[config.mk]
export PLATFORM = ihp-sg13g2
export DESIGN_NAME = iobuf_halfduplex_ctrl
export DESIGN_NICKNAME = d
export VERILOG_FILES = /design/src/rtl/iobuf_halfduplex_ctrl_pkg.sv /design/src/rtl/iobuf_hd_shreg.sv /design/src/rtl/iobuf_halfduplex_ctrl.sv
export SDC_FILE = /design/constraint.sdc
export NUM_CORES = 1
export LEC_CHECK = 0
export BUFFER_PORTS_ARGS = -buffer_cell sg13g2_buf_2
export CORE_MARGIN = 30
export CORE_UTILIZATION = 55
export CTS_CLUSTER_DIAMETER = 40
export DETAILED_ROUTE_END_ITERATION = 8
export PLACE_DENSITY = 0.79
export SYNTH_ARGS = -nofsm -noshare
export SYNTH_HDL_FRONTEND = slang
export SYNTH_HIERARCHICAL = 1
export SYNTH_SLANG_ARGS = --single-unit
[constraint.sdc]
create_clock -name C -period 3.2 [get_ports C]
set_input_delay 0.64 -clock C [delete_from_list [all_inputs] [get_ports C]]
set_output_delay 0.64 -clock C [all_outputs]
set_load 0.02 [all_outputs]
[src/rtl/iobuf_halfduplex_ctrl_pkg.sv]
// Shared definitions for the half-duplex pad sequencer: state encodings,
// default geometry and the counter-width helper.
package iobuf_halfduplex_ctrl_pkg;

  localparam int DEFAULT_WIDTH = 8;
  localparam int DEFAULT_TURN  = 2;
  localparam int STATE_W       = 3;

  typedef enum logic [STATE_W-1:0] {
    ST_IDLE   = 3'd0,
    ST_DRIVE  = 3'd1,
    ST_REL    = 3'd2,
    ST_TURN   = 3'd3,
    ST_SAMPLE = 3'd4
  } state_e;

  // One counter serves both word and turnaround phases, so size it for the larger.
  function automatic int cnt_width(input int width, input int turn);
    int m;
    m = (width > turn) ? width : turn;
    return (m > 1) ? $clog2(m) : 1;
  endfunction

endpackage

[src/rtl/iobuf_hd_shreg.sv]
// Load / shift-left register: serial in at the LSB, serial out at the MSB.
// Shared by the drive (serialise) and sample (deserialise) phases.
module iobuf_hd_shreg #(
  parameter int WIDTH = 8
) (
  input  logic             clk,
  input  logic             rst_n,
  input  logic             load,
  input  logic             shift,
  input  logic             serial_in,
  input  logic [WIDTH-1:0] load_data,
  output logic [WIDTH-1:0] q,
  output logic [WIDTH-1:0] q_shifted,
  output logic             serial_out
);

  generate
    if (WIDTH == 1) begin : g_one
      assign q_shifted = serial_in;
    end else begin : g_multi
      assign q_shifted = {q[WIDTH-2:0], serial_in};
    end
  endgenerate

  // NOTE: this is a plain register, not a memory array, so it takes the async
  // reset like any other state; that keeps PAD_I defined straight out of reset.
  // NOTE: sequential state uses non-blocking assignments so every flop samples
  // pre-edge values regardless of process ordering.
  always_ff @(posedge clk or negedge rst_n) begin
    if (!rst_n) begin
      q <= '0;
    end else if (load) begin
      q <= load_data;
    end else if (shift) begin
      q <= q_shifted;
    end
  end

  assign serial_out = q[WIDTH-1];

endmodule

[src/rtl/iobuf_halfduplex_ctrl.sv]
// Half-duplex sequencer for one tri-state pad: serialises writes MSB first,
// deserialises reads, and inserts a released-pad gap around direction changes.
module iobuf_halfduplex_ctrl
  import iobuf_halfduplex_ctrl_pkg::*;
#(
  parameter int WIDTH = DEFAULT_WIDTH,
  parameter int TURN  = DEFAULT_TURN
) (
  input  logic             C,
  input  logic             CLR_N,
  input  logic             REQ_VALID,
  input  logic             REQ_WRITE,
  input  logic [WIDTH-1:0] REQ_DATA,
  output logic             REQ_READY,
  output logic             RSP_VALID,
  output logic [WIDTH-1:0] RSP_DATA,
  output logic             BUSY,
  output logic             PAD_I,
  output logic             PAD_T,
  input  logic             PAD_O
);

  localparam int               CNT_W    = cnt_width(WIDTH, TURN);
  localparam logic [CNT_W-1:0] CNT_WORD = CNT_W'(WIDTH - 1);
  localparam logic [CNT_W-1:0] CNT_TURN = CNT_W'(TURN - 1);

  state_e           state;
  state_e           state_nxt;
  logic [CNT_W-1:0] cnt;
  logic             cnt_zero;
  logic             accept;
  logic             sh_load;
  logic             sh_shift;
  logic [WIDTH-1:0] sh_q;
  logic [WIDTH-1:0] sh_next;
  logic             sh_msb;

  assign cnt_zero = (cnt == '0);
  assign accept   = REQ_VALID && (state == ST_IDLE);
  assign sh_load  = accept && REQ_WRITE;
  assign sh_shift = (state == ST_DRIVE) || (state == ST_SAMPLE);

  // Bits shifted in while driving are the pad echo; they are flushed by the
  // time the next word is loaded or fully sampled.
  iobuf_hd_shreg #(.WIDTH(WIDTH)) u_shreg (
    .clk        (C),
    .rst_n      (CLR_N),
    .load       (sh_load),
    .shift      (sh_shift),
    .serial_in  (PAD_O),
    .load_data  (REQ_DATA),
    .q          (sh_q),
    .q_shifted  (sh_next),
    .serial_out (sh_msb)
  );

  always_ff @(posedge C or negedge CLR_N) begin
    if (!CLR_N) begin
      state <= ST_IDLE;
    end else begin
      state <= state_nxt;
    end
  end

  // NOTE: every combinational output gets a default before the case so no
  // path through the block can leave it unassigned and infer a latch.
  always_comb begin
    state_nxt = state;
    unique case (state)
      ST_IDLE:   if (REQ_VALID) state_nxt = REQ_WRITE ? ST_DRIVE : ST_TURN;
      ST_DRIVE:  if (cnt_zero)  state_nxt = ST_REL;
      ST_REL:    if (cnt_zero)  state_nxt = ST_IDLE;
      ST_TURN:   if (cnt_zero)  state_nxt = ST_SAMPLE;
      ST_SAMPLE: if (cnt_zero)  state_nxt = ST_IDLE;
      default:                  state_nxt = ST_IDLE;
    endcase
  end

  always_comb begin
    PAD_T     = 1'b1;
    PAD_I     = 1'b0;
    REQ_READY = 1'b0;
    unique case (state)
      ST_IDLE:  REQ_READY = 1'b1;
      ST_DRIVE: begin
        PAD_T = 1'b0;
        PAD_I = sh_msb;
      end
      default: ;
    endcase
  end

  assign BUSY = ~REQ_READY;

  // Phase counter plus read completion; the final pad bit is captured
  // through the shifter's next-value so the response is ready on the same edge.
  always_ff @(posedge C or negedge CLR_N) begin
    if (!CLR_N) begin
      cnt       <= '0;
      RSP_VALID <= 1'b0;
      RSP_DATA  <= '0;
    end else begin
      RSP_VALID <= 1'b0;
      unique case (state)
        ST_IDLE:   if (accept) cnt <= REQ_WRITE ? CNT_WORD : CNT_TURN;
        ST_DRIVE:  cnt <= cnt_zero ? CNT_TURN : cnt - 1'b1;
        ST_REL:    if (!cnt_zero) cnt <= cnt - 1'b1;
        ST_TURN:   cnt <= cnt_zero ? CNT_WORD : cnt - 1'b1;
        ST_SAMPLE: begin
          if (cnt_zero) begin
            RSP_VALID <= 1'b1;
            RSP_DATA  <= sh_next;
          end else begin
            cnt <= cnt - 1'b1;
          end
        end
        default: cnt <= '0;
      endcase
    end
  end

endmodule

==> results.py, run 1 <==
metrics = {
    "timing": {
        "fin_tns_setup_ns": 0,
        "rsz0062_at_grt": "false",
        "fmax_mhz": 589,
        "fin_ws_ns": 1.50,
        "slew_viol_final": 0,
        "setup_viol": 0,
        "post-route-min-period_ns": 1.70,
        "skew_ns": 0.00854,
        "fin_crit_sh": 0.530,
        "holdWs_ns": 0.324,
        "worst_pin_slew_ns": 0.486,
        "slew_headroom": 0.806,
        "drv_fanout": 0,
        "hold_viol_final": 0,
    },
    "routing": {
        "drtIter0Drc": 83,
        "metal2Wirelength_um": 2150,
        "highest_layer": "Metal4",
        "routedWlPerCell_um": 27.7,
        "via_per_inst": 5.99,
        "postRouteWirelength_um": 3710,
        "drc": 0,
        "metal3WireLength_um": 1530,
        "route.metal4.wl_um": 26,
        "vias": 802,
        "antenna_left": 0,
        "drtPass1Iterations": 4,
    },
    "clock_tree": {
        "clock-root-buffer": "buf_2",
        "clockBufferDepth": 2,
        "cts_hold_buf": 0,
        "clock_sinks": 23,
        "clkLatencyLatePin_ns": 0.19,
        "postCtsSetupBuffers": 0,
        "cts_buffers": 5,
        "cts_tree": "done",
        "h-tree-depth": 2,
        "post_cts_resized": 0,
        "clkTransAtPathRegs_ns": 0.07,
    },
    "yosys": {
        "syn-cell-area_mm2": 0.00217,
        "synthCells": 109,
        "syn_area_per_cell_um2": 19.9,
        "yosysWarningCount": 4,
        "syn_nets": 122,
    },
    "finish": {
        "final_layout_size_suffix_gt1_frac": 0.239,
        "final_cell_mix": "buf_2, mux2_1, dfrbpq_1",
        "areaGrowthSynthToFinish_pct": 8.61,
        "fin_util": 0.625,
        "fillCellCount": 190,
        "final_common_cell": "buf_2",
        "fin_cells": 134,
        "nNetsFinal": 148,
        "n_antenna_cell": 0,
        "postLayoutCellArea_mm2": 0.00236,
    },
    "critical_path": {
        "arrival_ns": 1.06,
        "worst_setup_path_start_kind": "flip-flop",
        "crit_fanout": 8,
        "required_ns": 2.56,
        "reg2reg_from": "state[2]",
        "crit_type": "flip-flop to output pin",
        "end_kind": "output pin",
        "startpoint": "state[0]",
    },
    "die": {
        "die_h_um": 123,
        "tapCellCount": 0,
        "start_util": 0.575,
        "die_area_mm2": 0.0151,
        "die_x_um": 123,
        "row_count": 16,
        "core_mm2": 0.00377,
        "io_pins": 26,
    },
    "grt": {
        "grt-ovfl-total": 0,
        "first_global_vias": 838,
        "grt_max_degree": 9,
        "groute.usage.overall": 0.0341,
        "antenna_found_initial": 0,
        "grt_pass1_wl_um": 5720,
    },
    "power_and_ir_drop": {
        "p_leak_nw": 103,
        "ir_worst_vdd_mv": 4.95,
        "p_per_area_mw_per_mm2": 471,
        "power_mw": 1.11,
    },
    "min_path": {
        "min_from": "RSP_DATA[2]",
        "min_path_type": "flip-flop to flip-flop",
    },
    "placement": {
        "dp_slack_ns": 1.74,
        "portBuffers": 25,
        "hpwl_um": 2890,
        "gp_congestion": 0.495,
        "dp.cells": 128,
        "place_area_mm2": 0.00231,
    },
    "outcome": {
        "outcome": "finished, final reports clean",
    },
    "job": {
        "drv_cap": 0,
    },
}
[layout make-up]
class / instances / area, um2 / share of cell area
clock inverter: 1 / 5.44 / 0.00231
timing repair buffer: 32 / 278 / 0.118
inverter: 6 / 32.7 / 0.0139
clock buffer: 5 / 45.4 / 0.0192
sequential: 23 / 1130 / 0.478
multi-input combinational: 67 / 869 / 0.369
[registers in the layout, summed over array words and instances (netlist names)]
signal	cells
RSP_VALID	1
cnt	3
state	3
u_shreg/q	8
RSP_DATA	8
[report_power, final]
group          internal, mW  switching [mW]
clock                0.0323          0.0571
sequential            0.547          0.0606
combinational         0.222           0.190
total                 0.802           0.308
[path summary, 6_finish.rpt]
kind / slack, ns / cells after the start / to
setup / recovery: 1.50 / 5 / BUSY
hold / removal: 0.32 / 1 / RSP_DATA[2]
setup reg to reg: 1.72 / 6 / u_shreg/q[4]
hold reg to reg: 0.32 / 1 / RSP_DATA[2]
max in group asynchronous: 2.02 / 3 / u_shreg/q[7]
min in group asynchronous: 0.67 / 1 / u_shreg/q[0]
[critical path, stage by stage (launching register included)]
cell	delay, ns
dfrbpq_1	0.27
nor2_2	0.17
inv_1	0.08
nor2_1	0.19
inv_1	0.06
buf_2	0.10
[metal layers]
metal,vias up,track usage
Metal5,-,0
Metal4,0,0
Metal3,9,0.0520
Metal2,358,0.0885
Metal1,435,-
No activity file was read; power rests on OpenSTA's default activity.
==> run 2, diff against run 1 <==
--- a/config.mk
+++ b/config.mk
@@ -5,12 +5,13 @@
 export SDC_FILE = /design/constraint.sdc
 export NUM_CORES = 1
 export LEC_CHECK = 0
+export ABC_AREA = 1
 export BUFFER_PORTS_ARGS = -buffer_cell sg13g2_buf_2
 export CORE_MARGIN = 30
-export CORE_UTILIZATION = 55
+export CORE_UTILIZATION = 49
 export CTS_CLUSTER_DIAMETER = 40
 export DETAILED_ROUTE_END_ITERATION = 8
-export PLACE_DENSITY = 0.79
+export PLACE_DENSITY = 0.74
 export SYNTH_ARGS = -nofsm -noshare
 export SYNTH_HDL_FRONTEND = slang
 export SYNTH_HIERARCHICAL = 1
==> constraint.sdc (replaced) <==
create_clock -name C -period 1.4 [get_ports C]
set_input_delay 0.28 -clock C [delete_from_list [all_inputs] [get_ports C]]
set_output_delay 0.28 -clock C [all_outputs]
set_load 0.02 [all_outputs]
==> results.py, run 2 <==
metrics = {
    "routing": {
        "via_per_inst": 5.79,
        "metal3WireLength_um": 1790,
        "drtPass1Iterations": 4,
        "drtIter0Drc": 67,
        "metal2Wirelength_um": 1970,
        "routedWlPerCell_um": 23.3,
        "antenna_left": 0,
        "postRouteWirelength_um": 3790,
        "route.metal4.wl_um": 33,
        "vias": 944,
        "drc": 0,
    },
    "grt": {
        "grt_max_degree": 9,
        "grt_pass1_wl_um": 6050,
        "groute.usage.overall": 0.0343,
        "grt-ovfl-total": 0,
        "antenna_found_initial": 0,
        "first_global_vias": 954,
    },
    "finish": {
        "final_common_cell": "nand2_1",
        "reg_top3": "RSP_DATA (8), u_shreg/q (8)",
        "final_layout_size_suffix_gt1_frac": 0.325,
        "fillCellCount": 240,
        "areaGrowthSynthToFinish_pct": 7.82,
        "nNetsFinal": 177,
        "final_cell_mix": "nand2_1, buf_2, dfrbpq_1",
        "fin_util": 0.560,
        "n_antenna_cell": 0,
    },
    "timing": {
        "slew_headroom": 0.919,
        "rsz0062_at_grt": "false",
        "drv_fanout": 0,
        "hold_viol_final": 0,
        "slew_viol_final": 0,
        "fmax_mhz": 865,
        "skew_ns": 0.00866,
        "post-route-min-period_ns": 1.16,
        "worst_pin_slew_ns": 0.202,
        "setup_viol": 0,
        "fin_tns_setup_ns": 0,
        "fin_crit_sh": 0.826,
    },
    "die": {
        "start_util": 0.520,
        "die_area_mm2": 0.0162,
        "io_pins": 26,
        "row_count": 17,
        "tapCellCount": 0,
        "die_x_um": 127,
        "core_mm2": 0.00429,
        "die_h_um": 127,
    },
    "outcome": {
        "outcome": "finished, final reports clean",
    },
    "yosys": {
        "synthCells": 137,
        "syn_nets": 150,
        "yosysWarningCount": 4,
        "syn_area_per_cell_um2": 16.3,
        "syn-cell-area_mm2": 0.00223,
    },
    "clock_tree": {
        "clock_sinks": 23,
        "cts_hold_buf": 0,
        "clockBufferDepth": 2,
        "clkLatencyLatePin_ns": 0.20,
        "cts_tree": "done",
        "cts_buffers": 5,
        "clock-root-buffer": "buf_2",
        "clkTransAtPathRegs_ns": 0.07,
        "h-tree-depth": 2,
    },
    "critical_path": {
        "crit_fanout": 7,
        "end_kind": "output pin",
        "arrival_ns": 0.88,
        "worst_setup_path_start_kind": "flip-flop",
        "r2r_slack_ns": 0.25,
        "crit_type": "flip-flop to output pin",
        "required_ns": 1.12,
    },
    "placement": {
        "gp_congestion": 0.506,
        "portBuffers": 25,
        "hpwl_um": 3170,
    },
    "min_path": {
        "min_path_type": "input pin to flip-flop",
    },
    "job": {
        "drv_cap": 0,
    },
    "power_and_ir_drop": {
        "p_per_area_mw_per_mm2": 1030,
        "ir_worst_vdd_mv": 10.6,
        "p_leak_nw": 130,
    },
}
==> run 2: area by class of cell <==
type	instances	area, um2	share of cell area
sequential	23	1130	0.469
multi-input combinational	93	896	0.373
clock buffer	5	45.4	0.0189
clock inverter	1	5.44	0.00227
timing repair buffer	31	270	0.113
inverter	10	58.1	0.0242
==> run 2: where the power goes <==
part	total [mW]	switching (mW)	internal (mW)
clock network	0.206	0.132	0.0736
logic	0.880	0.521	0.358
registers	1.38	0.130	1.25
==> run 2: metal layers <==
layer	GRT usage	vias to the layer above	part of all wire
Metal1	-	507	-
Metal5	0	-	0
Metal4	0	0	0.0087
Metal2	0.0807	427	0.52
Metal3	0.0588	10	0.47
==> run 2: worst paths after layout <==
check | from | endpoint | depth (start not counted)
max | state[2] | PAD_I | 4
min | REQ_DATA[1] | u_shreg/q[1] | 3
max reg2reg | state[2] | u_shreg/q[5] | 8
min reg2reg | u_shreg/q[7] | u_shreg/q[7] | 2
max in group asynchronous | CLR_N | RSP_DATA[5] | 2
min in group asynchronous | CLR_N | RSP_DATA[3] | 1
==> run 2: through the flow <==
| stage | cells | hold slack [ns] | worst slack [ns] | power [mW] | instance area, um2 |
|---|---|---|---|---|---|
| 3_5_place_dp | 157 | 0.315 | 0.136 | 2.28 | 2350 |
| 3_3_place_gp | 157 | 0.313 | 0.204 | 2.26 | 2350 |
| 2_1_floorplan | 137 | 0.283 | 0.206 | 2.10 | 2230 |
| 6_report | 163 | 0.274 | 0.244 | 2.46 | 2400 |
| 4_1_cts | 163 | 0.264 | 0.116 | 2.48 | 2400 |
| 5_1_grt | 163 | 0.251 | 0.134 | 2.63 | 2400 |
==> run 2: worst max-delay path, stage by stage (launching register included) <==
cell and delay (ns):
dfrbpq_1 0.25, nor2_2 0.11, nand2_1 0.13, nor2b_1 0.08, buf_2 0.11
==> run 2: what timing repair did <==
| item | 4_1_cts | 5_1_grt |
|---|---|---|
| setup endpoints to repair | 0 | 4 |
| setup buffers | 0 | 0 |
| endpoints found under the hold margin | 0 | 0 |
| resized for setup | 0 | 1 |
==> run 3, diff against run 2 <==
--- a/config.mk
+++ b/config.mk
@@ -5,7 +5,7 @@
 export SDC_FILE = /design/constraint.sdc
 export NUM_CORES = 1
 export LEC_CHECK = 0
-export ABC_AREA = 1
+export ABC_AREA = 0
 export BUFFER_PORTS_ARGS = -buffer_cell sg13g2_buf_2
 export CORE_MARGIN = 30
 export CORE_UTILIZATION = 49
==> constraint.sdc (replaced) <==
create_clock -name C -period 0.95 [get_ports C]
set_input_delay 0.19 -clock C [delete_from_list [all_inputs] [get_ports C]]
set_output_delay 0.19 -clock C [all_outputs]
set_load 0.02 [all_outputs]
==> results.py, run 3 (synthesis gave the netlist of run 1 again) <==
metrics = {
    "critical_path": {
        "worst_setup_path_start_kind": "flip-flop",
        "crit_type": "flip-flop to flip-flop",
        "arrival_ns": 1.11,
        "required_ns": 1.03,
        "crit_fanout": 5,
        "end_kind": "flip-flop",
    },
    "finish": {
        "final_common_cell": "buf_2",
        "fin_util": 0.658,
        "reg_top3": "RSP_DATA (8), u_shreg/q (8)",
        "n_antenna_cell": 0,
        "final_layout_size_suffix_gt1_frac": 0.394,
        "areaGrowthSynthToFinish_pct": 29.1,
        "nNetsFinal": 177,
        "final_cell_mix": "buf_2, mux2_1, buf_1",
    },
    "job": {
        "drv_cap": 0,
    },
    "timing": {
        "slew_viol_final": 0,
        "fin_tns_setup_ns": -0.790,
        "hold_viol_final": 0,
        "skew_ns": 0.0133,
        "fmax_mhz": 972,
        "holdWs_ns": 0.167,
        "fin_ws_ns": -0.0786,
        "rsz0062_at_grt": "true",
        "post-route-min-period_ns": 1.03,
        "setup_viol": 16,
        "worst_pin_slew_ns": 0.175,
        "slew_headroom": 0.930,
        "fin_crit_sh": 1.08,
        "drv_fanout": 0,
    },
    "clock_tree": {
        "clock-root-buffer": "buf_2",
        "cts_tree": "done",
        "h-tree-depth": 2,
        "cts_hold_buf": 0,
        "clkLatencyLatePin_ns": 0.20,
        "clkTransAtPathRegs_ns": 0.07,
        "clock_sinks": 23,
        "clockBufferDepth": 2,
        "cts_buffers": 5,
    },
    "outcome": {
        "violations": "setup timing",
        "outcome": "finished, violations left",
    },
    "grt": {
        "grt_max_degree": 9,
        "grt_pass1_wl_um": 6710,
        "antenna_found_initial": 0,
        "groute.usage.overall": 0.0383,
        "first_global_vias": 1071,
        "grt-ovfl-total": 0,
    },
    "power_and_ir_drop": {
        "p_per_area_mw_per_mm2": 1620,
        "p_leak_nw": 115,
        "ir_worst_vdd_mv": 10.8,
        "power_mw": 4.53,
    },
    "die": {
        "core_mm2": 0.00426,
        "start_util": 0.510,
        "io_pins": 26,
        "die_area_mm2": 0.0160,
        "die_h_um": 127,
        "row_count": 17,
        "die_x_um": 127,
        "tapCellCount": 0,
    },
    "placement": {
        "dp_slack_ns": 0.00291,
        "hpwl_um": 3120,
        "portBuffers": 25,
        "gp_congestion": 0.510,
    },
    "routing": {
        "routedWlPerCell_um": 26.9,
        "postRouteWirelength_um": 4450,
        "drtIter0Drc": 83,
        "antenna_left": 0,
        "via_per_inst": 6.02,
        "drc": 0,
        "vias": 994,
        "drtPass1Iterations": 4,
    },
    "min_path": {
        "min_path_type": "input pin to flip-flop",
    },
}
-- run 3: cell count changes in the layout (fill, tap and decap cells not counted), moves of 5 or more --
cell,previous run,this run
nand2_1,33,1
nand3_1,21,3
mux2_2,8,0
mux2_1,0,26
buf_2,30,39
buf_8,0,9
buf_1,6,20
inv_1,9,4
-- run 3: path summary, 6_finish.rpt --
path | depth (start not counted) | slack, ns | endpoint | from
min in group asynchronous | 1 | 0.20 | u_shreg/q[3] | CLR_N
min reg2reg | 1 | 0.32 | RSP_DATA[1] | RSP_DATA[1]
max in group asynchronous | 2 | 0.49 | RSP_VALID | CLR_N
max reg2reg | 8 | -0.08 | cnt[0] | cnt[0]
max | 8 | -0.08 | cnt[0] | cnt[0]
min | 2 | 0.17 | u_shreg/q[1] | REQ_DATA[1]
-- run 3: critical path, stage by stage, from the launching register on --
cell and delay (ns):
dfrbpq_2 0.20, buf_1 0.08, buf_8 0.08, or3_1 0.12
buf_1 0.09, nand3_1 0.11, o21ai_1 0.07, inv_1 0.06
o21ai_1 0.09
-- run 3: layout make-up --
cell class,instances,area [um2]
timing repair buffer,61,651
clock inverter,1,5.44
inverter,6,45.4
fill,198,1460
clock buffer,7,59.9
multi-input combinational,67,905
sequential,23,1130
-- run 3: per-layer routing --
metal / up-vias / GRT usage / routed length (um)
Metal4: 2 / 0 / 182
Metal2: 455 / 0.0933 / 2310
Metal1: 497 / - / -
Metal5: - / 0 / 7
Metal3: 40 / 0.0633 / 1950
-- run 3: timing repair --
| item | 4_1_cts | 5_1_grt |
|---|---|---|
| endpoints found under the setup margin | 23 | 26 |
| setup buffers | 17 | 6 |
| resized for setup | 14 | 19 |
| pin swaps | 5 | 10 |
| cloned | 0 | 0 |
-- run 3: metrics by stage --
stage,cell area [um2],std cells
after floorplan,2200,109
after global placement,2430,138
after detailed placement,2430,138
after CTS,2680,163
after global routing,2800,165
final,2800,165
-- run 3: where the power goes --
part	internal, mW	total, mW	switching, mW
clock	0.132	0.341	0.209
sequential	1.86	2.02	0.166
combinational	1.26	2.17	0.912
